[src/rtl/mrsw_ram_sync_pkg.sv]
// Shared definitions for the multi-read single-write RAM: collision modes and FSM state encoding.
package mrsw_ram_sync_pkg;

   localparam int RD_MODE_READ_FIRST  = 0;
   localparam int RD_MODE_WRITE_FIRST = 1;

   typedef enum logic {
      ST_INIT = 1'b0,
      ST_RUN  = 1'b1
   } state_e;

endpackage

[src/rtl/mrsw_ram_bank.sv]
// One 1W1R bank: unreset storage array, registered read with optional write-first bypass.
module mrsw_ram_bank
   import mrsw_ram_sync_pkg::*;
#(
   parameter int ADDR_WIDTH  = 8,
   parameter int DATA_WIDTH  = 8,
   parameter int MEM_DEPTH   = 2 ** ADDR_WIDTH,
   parameter int WRITE_FIRST = RD_MODE_READ_FIRST
) (
   input  logic                  clock,
   input  logic                  reset_n,
   input  logic                  wr_en,
   input  logic [ADDR_WIDTH-1:0] wr_addr,
   input  logic [DATA_WIDTH-1:0] wr_data,
   input  logic                  rd_en,
   input  logic                  rd_zero,
   input  logic [ADDR_WIDTH-1:0] rd_addr,
   output logic [DATA_WIDTH-1:0] rd_data
);

   localparam bit BYPASS = (WRITE_FIRST == RD_MODE_WRITE_FIRST);

   logic [DATA_WIDTH-1:0] mem_q [MEM_DEPTH];
   logic [DATA_WIDTH-1:0] rd_data_q;
   logic [DATA_WIDTH-1:0] rd_data_d;

   always_ff @(posedge clock) begin
      if (wr_en) begin
         mem_q[wr_addr] <= wr_data;
      end
   end

   // rd_zero covers out-of-range addresses, so mem_q is never indexed past its end
   always_comb begin
      rd_data_d = rd_data_q;
      if (rd_en) begin
         if (rd_zero) begin
            rd_data_d = '0;
         end else if (BYPASS && wr_en && (wr_addr == rd_addr)) begin
            rd_data_d = wr_data;
         end else begin
            rd_data_d = mem_q[rd_addr];
         end
      end
   end

   always_ff @(posedge clock or negedge reset_n) begin
      if (!reset_n) begin
         rd_data_q <= '0;
      end else begin
         rd_data_q <= rd_data_d;
      end
   end

   assign rd_data = rd_data_q;

endmodule

[src/rtl/mrsw_ram_sync.sv]
// Multi-read single-write RAM: NUM_RD replicated banks sharing one write, with zero-fill after reset.
module mrsw_ram_sync
   import mrsw_ram_sync_pkg::*;
#(
   parameter int ADDR_WIDTH  = 8,
   parameter int DATA_WIDTH  = 8,
   parameter int MEM_DEPTH   = 2 ** ADDR_WIDTH,
   parameter int NUM_RD      = 2,
   parameter int WRITE_FIRST = RD_MODE_READ_FIRST
) (
   input  logic                         clock,
   input  logic                         reset_n,
   input  logic                         wr_en,
   input  logic [ADDR_WIDTH-1:0]        wr_addr,
   input  logic [DATA_WIDTH-1:0]        wr_data,
   output logic                         wr_ready,
   input  logic [NUM_RD-1:0]            rd_en,
   input  logic [NUM_RD*ADDR_WIDTH-1:0] rd_addr,
   output logic [NUM_RD*DATA_WIDTH-1:0] rd_data,
   output logic [NUM_RD-1:0]            rd_valid,
   output logic                         init_busy
);

   localparam logic [ADDR_WIDTH:0]   DEPTH     = (ADDR_WIDTH + 1)'(MEM_DEPTH);
   localparam logic [ADDR_WIDTH-1:0] LAST_ADDR = ADDR_WIDTH'(MEM_DEPTH - 1);

   state_e                  state_q, state_d;
   logic [ADDR_WIDTH-1:0]   init_cnt_q, init_cnt_d;
   logic                    init_busy_q, init_busy_d;
   logic                    wr_ready_q, wr_ready_d;
   logic [NUM_RD-1:0]       rd_valid_q, rd_valid_d;

   logic                    bank_we;
   logic [ADDR_WIDTH-1:0]   bank_waddr;
   logic [DATA_WIDTH-1:0]   bank_wdata;
   logic [NUM_RD-1:0]       rd_fire;
   logic [NUM_RD-1:0]       rd_oor;

   always_comb begin
      state_d     = state_q;
      init_cnt_d  = init_cnt_q;
      init_busy_d = init_busy_q;
      wr_ready_d  = wr_ready_q;
      bank_we     = 1'b0;
      bank_waddr  = wr_addr;
      bank_wdata  = wr_data;
      rd_fire     = '0;
      rd_oor      = '0;

      for (int unsigned p = 0; p < NUM_RD; p++) begin
         rd_oor[p] = ({1'b0, rd_addr[p*ADDR_WIDTH +: ADDR_WIDTH]} >= DEPTH);
      end

      case (state_q)
         ST_INIT: begin
            bank_we    = 1'b1;
            bank_waddr = init_cnt_q;
            bank_wdata = '0;
            // busy/ready flip at the same edge as the last fill write
            if (init_cnt_q == LAST_ADDR) begin
               state_d     = ST_RUN;
               init_cnt_d  = '0;
               init_busy_d = 1'b0;
               wr_ready_d  = 1'b1;
            end else begin
               init_cnt_d = init_cnt_q + ADDR_WIDTH'(1);
            end
         end
         ST_RUN: begin
            bank_we = wr_en && wr_ready_q && ({1'b0, wr_addr} < DEPTH);
            rd_fire = rd_en;
         end
         default: begin
            state_d = ST_INIT;
         end
      endcase

      rd_valid_d = rd_fire;
   end

   always_ff @(posedge clock or negedge reset_n) begin
      if (!reset_n) begin
         state_q     <= ST_INIT;
         init_cnt_q  <= '0;
         init_busy_q <= 1'b1;
         wr_ready_q  <= 1'b0;
         rd_valid_q  <= '0;
      end else begin
         state_q     <= state_d;
         init_cnt_q  <= init_cnt_d;
         init_busy_q <= init_busy_d;
         wr_ready_q  <= wr_ready_d;
         rd_valid_q  <= rd_valid_d;
      end
   end

   for (genvar g = 0; g < NUM_RD; g++) begin : g_bank
      mrsw_ram_bank #(
         .ADDR_WIDTH  (ADDR_WIDTH),
         .DATA_WIDTH  (DATA_WIDTH),
         .MEM_DEPTH   (MEM_DEPTH),
         .WRITE_FIRST (WRITE_FIRST)
      ) u_bank (
         .clock   (clock),
         .reset_n (reset_n),
         .wr_en   (bank_we),
         .wr_addr (bank_waddr),
         .wr_data (bank_wdata),
         .rd_en   (rd_fire[g]),
         .rd_zero (rd_oor[g]),
         .rd_addr (rd_addr[g*ADDR_WIDTH +: ADDR_WIDTH]),
         .rd_data (rd_data[g*DATA_WIDTH +: DATA_WIDTH])
      );
   end

   assign wr_ready  = wr_ready_q;
   assign rd_valid  = rd_valid_q;
   assign init_busy = init_busy_q;

endmodule

[config.mk]
export PLATFORM = ihp-sg13g2
export DESIGN_NAME = mrsw_ram_sync
export DESIGN_NICKNAME = d
export VERILOG_FILES = /design/src/rtl/mrsw_ram_sync_pkg.sv /design/src/rtl/mrsw_ram_bank.sv /design/src/rtl/mrsw_ram_sync.sv
export SDC_FILE = /design/constraint.sdc
export NUM_CORES = 2
export LEC_CHECK = 0
export BUFFER_PORTS_ARGS = -buffer_cell sg13g2_buf_2
export CORE_MARGIN = 25
export CORE_UTILIZATION = 39
export CTS_CLUSTER_DIAMETER = 40
export DETAILED_ROUTE_END_ITERATION = 10
export PLACE_DENSITY = 0.55
export SETUP_SLACK_MARGIN = 0.2
export SLEW_MARGIN = 20
export SYNTH_ARGS = -nofsm -noshare
export SYNTH_HDL_FRONTEND = slang
export SYNTH_SLANG_ARGS = --single-unit
[constraint.sdc]
create_clock -name clock -period 3.5 [get_ports clock]
set_input_delay 0.525 -clock clock [delete_from_list [all_inputs] [get_ports clock]]
set_output_delay 0.525 -clock clock [all_outputs]
set_load 0.01 [all_outputs]
; ---- Word level (Yosys, flattened, before mapping)
; Memories as Yosys holds them, arrays and structs flattened. A register that Yosys moved wholly into a read port is not among the register bits.
; Index checks and enable logic that the tools add are counted.
[classes]
n_addsub = 1
n_mul = 0
n_div = 0
magnitude_cmp = 0
eq_ne = 1
n_shift = 0
muxes = 9
bitwise_logic = 1
reduce_logical = 4
[ops]
columns = cell, count
row1 = two-way mux 8 bit, 3
row2 = adder 8 x 1 -> 8 bit (second input constant), 1
row3 = equality test 8 bit (second input constant), 1
row4 = two-way mux 1 bit, 4
row5 = zero test 1 bit, 2
row6 = two-way mux 2 bit, 1
row7 = one-hot mux 1 bit (2 select lines), 1
row8 = AND reduction 2 bit, 1
row9 = logical AND 1 bit, 1
row10 = NOT 1 bit, 1
[word_totals]
register_bits = 13
latch_bits = 0
mem_bits_rw = 4096
romBits = 0
inputBits = 37
wordCells = 23
n_memories = 2
[memory_table]
columns = name, depth, width, rd, rd_ports_with_merged_regs, write_ports, line_no
row1 = g_bank[0].u_bank.mem_q, 256, 8, 1, 1, 1, mrsw_ram_bank.sv:23  ; logic [DATA_WIDTH-1:0] mem_q [MEM_DEPTH];
row2 = g_bank[1].u_bank.mem_q, 256, 8, 1, 1, 1, mrsw_ram_bank.sv:23

; ---- Depth between registers and ports, before layout
[logic_depth]
ltp_word = 4
depth_mapped = 13
mapped_depth_nobuf = 8

; ---- Modules after synthesis
; Synthesis repeated with hierarchy kept, for this count alone.
[hier_totals]
cells_unflattened = 12765
hier_area_um2 = 358942.5
[modules_own_cells]
columns = module, instances, cells_each, area_each_um2, seq_area_each_um2
row1 = mrsw_ram_bank, 2, 6352, 178879.8, 100721.0
row2 = mrsw_ram_sync, 1, 61, 1183.0, 636.9

; ---- Least setup slack after synthesis
; Ideal clock, no wire load.
[synth_path]
path_kind = input port to flip-flop
startpoint = in rd_addr[2]
endpoint = reg g_bank[0].u_bank.rd_data_q[3], read port of g_bank[0].u_bank.mem_q
setup_ns = 0.121
arrival_ns = 1.671
slack_ns = 1.708
path_stages = 10
cell_sequence = buf_16 > buf_16 > buf_16 > buf_16 > buf_4 > mux4_1 > mux4_1 > a22oi_1 > nand3_1 > or3_1
[synth_lines]
columns = element, line_no
row1 = from (decl), mrsw_ram_sync.sv:18  ; input logic [NUM_RD*ADDR_WIDTH-1:0] rd_addr,
row2 = to (decl), mrsw_ram_bank.sv:24  ; logic [DATA_WIDTH-1:0] rd_data_q;

==> results.cfg <==
[status]
status = complete, but fails checks
failed_checks = fanout limit

[worst_setup_path]
rr_startpoint = state_q$_DFF_PN0_
timing.critical_path.to = g_bank[0].u_bank.rd_data[5]$_DFFE_PN0P_
reg2reg_setup_slack_ps = 630
path_class = primary input to register
critPathLaunch = rd_addr[2]
worst_setup_path_start_kind = primary input
ff2ff_path_depth = 9
worst_ep_required_time_ps = 3910
timing.critical_path.arrival_ps = 3300
worstReg2RegEnd = g_bank[1].u_bank.mem_q[11][0]$_DFFE_PP_
critical_path.endpoint_type = register
critical_path_peak_fanout = 8

[placement]
dp.final_hpwl_um = 535000
port_buffers = 56
gp_congestion = 0.613
placement.cell_area_mm2 = 0.224

[clock_tree]
cts_root_buf = sg13g2_buf_16
cts_buffer_depth = 5
postCtsHoldBufs = 0
cts_tree = done
cts-buffers-inserted = 656
clkLatencyLatePin_ps = 560
cts_setup_buffers = 0
ctsHtreeMaxLevel = 7
cts_sinks = 2077
post_cts_clock_slew_at_the_launch_and_capture_registers_of_the_worst_setup_and_hold_paths_ps = 20
post_cts.resized_instances = 0

[cells_and_area]
multiInputGateArea_mm2 = 0.0929
final_layout_size_suffix_gt1_share_pct = 11.2
post-route-util_pct = 47.3
nNetsFinal = 12900
final-seq-area_mm2 = 0.102
area_of_all_placed_cells_without_fillers_mm2 = 0.260
layout.filler_cells = 30400
flow.area_growth_from_synthesis_pct = 20.6

[global_route]
grt_max_degree = 17
globalRouteTotalUtil_pct = 13.4
antenna_violations_before_repair = 23
grt-ovfl-total = 0
grt_max_usage_layer = Metal2
groute.layer.metal4.usage_pct = 1.60
first_global_vias = 90400
grt_pass1_wl_um = 902000
use_metal2_pct = 29.5
grtUsagemetal3_pct = 22.5

[detailed_routing]
post_drt_wl_per_cell_um = 51.1
routed-via-count = 92500
finalWirelength_um = 676000
detail_route.vias_per_cell = 6.99
drc_violations = 0
firstDrtPassIters = 6
post_detailed_route_count_of_antenna_violating_nets = 0
initial_detailed_routing_violation_count = 8614

[sta]
tightest_slew_ps = 890
final.period_utilization_pct = 82.6
setup-violations-final = 0
finalClockSkew_ps = 18.9
achievable-frequency_mhz = 346
maxSlewViolCount = 0
maxSlewHeadroom_pct = 64.5
timing.final.hold_violations = 0
post-route-min-period_ps = 2890
drv_fanout = 6
rsz_0062_raised_after_global_routing = no

[yosys]
synthesis.yosys.warnings = 1
netlist-cell-type-count = 41
synth.cell_area_mm2 = 0.216
syn-mean-instance-area_um2 = 22.3
synthesis.instances = 9656
yosysSeqAreaShare_pct = 47.2
synth-seq-cells = 2077

[die]
floorplan.initialDensity_pct = 39.2
design.portCount = 57
dieArea_mm2 = 0.630
die-height_um = 794
die_width_um = 794
core_mm2 = 0.551
standard_cell_row_count = 196
num_tap_cells = 0

[flow_run]
maxCapViolations = 0

[power_and_ir_drop]
power_density_mw_per_mm2 = 301
vdd_drop_max_mv = 16.5
p_leak_uw = 20.1

[min_path]
hold_class = register to register
worst max-delay path, cell delays in order:
cell and delay (ps):
sg13g2_buf_2 250, sg13g2_buf_16 170, sg13g2_buf_1 290, sg13g2_buf_1 350, sg13g2_mux4_1 310, sg13g2_nand2_1 50
sg13g2_a21oi_1 90, sg13g2_nor3_1 480, sg13g2_buf_1 190, sg13g2_a221oi_1 130, sg13g2_a22oi_1 350, sg13g2_o21ai_1 80
layout make-up:
cell class	count	share of cell area, %
clock buffer	795	13.2
clock inverter	193	0.524
inverter	32	0.0753
timing repair buffer	1721	5.62
antenna	9	0.0188
sequential	2077	39.1
multi-input combinational	6358	35.7
tie	2048	5.71
layout by cell type, fill, tap and decap left out, types with 14 or more instances in the layout:
master           netlist  final
sg13g2_mux4_1       1007   1007
sg13g2_a22oi_1       145    145
sg13g2_o21ai_1      1626   1626
sg13g2_and2_1         71     71
sg13g2_nor2b_1        45     45
sg13g2_a21oi_1        95     95
sg13g2_inv_2           5     76
sg13g2_nand2_1      1678   1678
sg13g2_nand4_1        32     32
sg13g2_nand3_1        84     84
sg13g2_mux2_1        882    882
sg13g2_buf_2         192    354
sg13g2_nand2b_1      182    182
sg13g2_a221oi_1       98     98
sg13g2_tiehi           1   2048
sg13g2_buf_4         354     89
sg13g2_or2_1          14     14
sg13g2_nor3_1         39     39
sg13g2_inv_1          26    114
sg13g2_dfrbpq_1     2077   2077
sg13g2_nor2b_2        14     14
sg13g2_buf_1         141   1227
sg13g2_nor4_1         16     16
sg13g2_inv_4           0     34
sg13g2_nand2_2        40     40
sg13g2_buf_16         49    720
sg13g2_nor2_1        205    205
sg13g2_a21o_1         22     22
sg13g2_buf_8         452    126
where the power goes:
group / switching (µW) / internal [µW] / total [µW]
combinational: 1610 / 1510 / 3120
sequential: 0 / 32200 / 32200
clock: 11500 / 31600 / 43100
layer usage:
| metal | routed length [µm] | share of wire, % |
|---|---|---|
| Metal5 | 12200 | 1.8 |
| Metal4 | 51600 | 7.6 |
| Metal3 | 307000 | 45 |
| Metal2 | 306000 | 45 |
through the flow:
step | setup slack [ps] | hold slack (ps) | setup TNS [ps] | power [µW] | instances
finish | 611 | 283 | 0 | 78400 | 13200
global route | 530 | 132 | 0 | 79600 | 13200
CTS | 555 | 125 | 0 | 78200 | 13200
detailed placement | 53.2 | 277 | 0 | 35400 | 12200
global placement | -9.61 | 273 | -9.61 | 35400 | 12200
floorplan | 1710 | 259 | 0 | 34900 | 11700
flip-flops by register name (all words and copies together) (netlist names):
register,count
g_bank.u_bank.mem_q,2048
g_bank.u_bank.rd_data,16
init_cnt_q,8
rd_valid,2
init_busy,1
state_q,1
wr_ready,1
kinds of logic after synthesis:
logic type	share of synthesized area (%)
other	0.00337
buffers and inverters	9.73
muxes	25.2
DFF	47.2
and+or+nand+nor	9.03
AOI/OAI and AO/OA	8.77
xor gates and xnor gates	0.0539
Yosys cell counts:
cell | count | share of area [%]
sg13g2_buf_2 | 192 | 0.81
sg13g2_dfrbpq_1 | 2077 | 47
sg13g2_nor4_1 | 16 | 0.081
sg13g2_a21oi_2 | 2 | 0.013
sg13g2_nor2_1 | 205 | 0.69
sg13g2_nand2_1 | 1678 | 5.6
sg13g2_nor4_2 | 3 | 0.030
sg13g2_a21o_1 | 22 | 0.13
sg13g2_or4_1 | 2 | 0.013
sg13g2_buf_8 | 452 | 4.9
sg13g2_nor3_1 | 39 | 0.16
sg13g2_buf_16 | 49 | 1.0
sg13g2_buf_4 | 354 | 2.4
sg13g2_nor2_2 | 12 | 0.061
sg13g2_nand3b_1 | 7 | 0.041
sg13g2_mux2_1 | 882 | 7.4
sg13g2_or2_1 | 14 | 0.059
sg13g2_o21ai_1 | 1626 | 6.8
sg13g2_nor3_2 | 5 | 0.038
sg13g2_inv_2 | 5 | 0.017
sg13g2_mux4_1 | 1007 | 18
sg13g2_a22oi_1 | 145 | 0.73
sg13g2_inv_1 | 26 | 0.066
sg13g2_nand2b_1 | 182 | 0.77
sg13g2_nand3_1 | 84 | 0.35
sg13g2_nand2_2 | 40 | 0.20
sg13g2_nand4_1 | 32 | 0.16
sg13g2_nor2b_2 | 14 | 0.082
sg13g2_inv_8 | 1 | 0.0084
sg13g2_tiehi | 1 | 0.0034
sg13g2_or3_1 | 5 | 0.029
sg13g2_xor2_1 | 1 | 0.0067
sg13g2_a221oi_1 | 98 | 0.66
sg13g2_and3_1 | 6 | 0.035
sg13g2_nor2b_1 | 45 | 0.19
sg13g2_and2_1 | 71 | 0.30
sg13g2_and4_1 | 8 | 0.054
sg13g2_buf_1 | 141 | 0.47
sg13g2_nand2b_2 | 5 | 0.034
sg13g2_xnor2_1 | 7 | 0.047
sg13g2_a21oi_1 | 95 | 0.40
worst min path at each step:
stage,startpoint,to,slack (ps),depth (start not counted)
6_report,init_busy$_DFFE_PN1P_,init_busy$_DFFE_PN1P_,280,2
5_1_grt,reset_n,rd_valid[1]$_DFF_PN0_,130,1
4_1_cts,reset_n,rd_valid[1]$_DFF_PN0_,120,1
3_5_place_dp,init_cnt_q[0]$_DFFE_PN0N_,init_cnt_q[0]$_DFFE_PN0N_,280,1
3_3_place_gp,init_cnt_q[0]$_DFFE_PN0N_,init_cnt_q[0]$_DFFE_PN0N_,270,1
2_1_floorplan,init_cnt_q[0]$_DFFE_PN0N_,init_cnt_q[0]$_DFFE_PN0N_,260,1
Note: power is estimated with default switching activity, not from simulation.
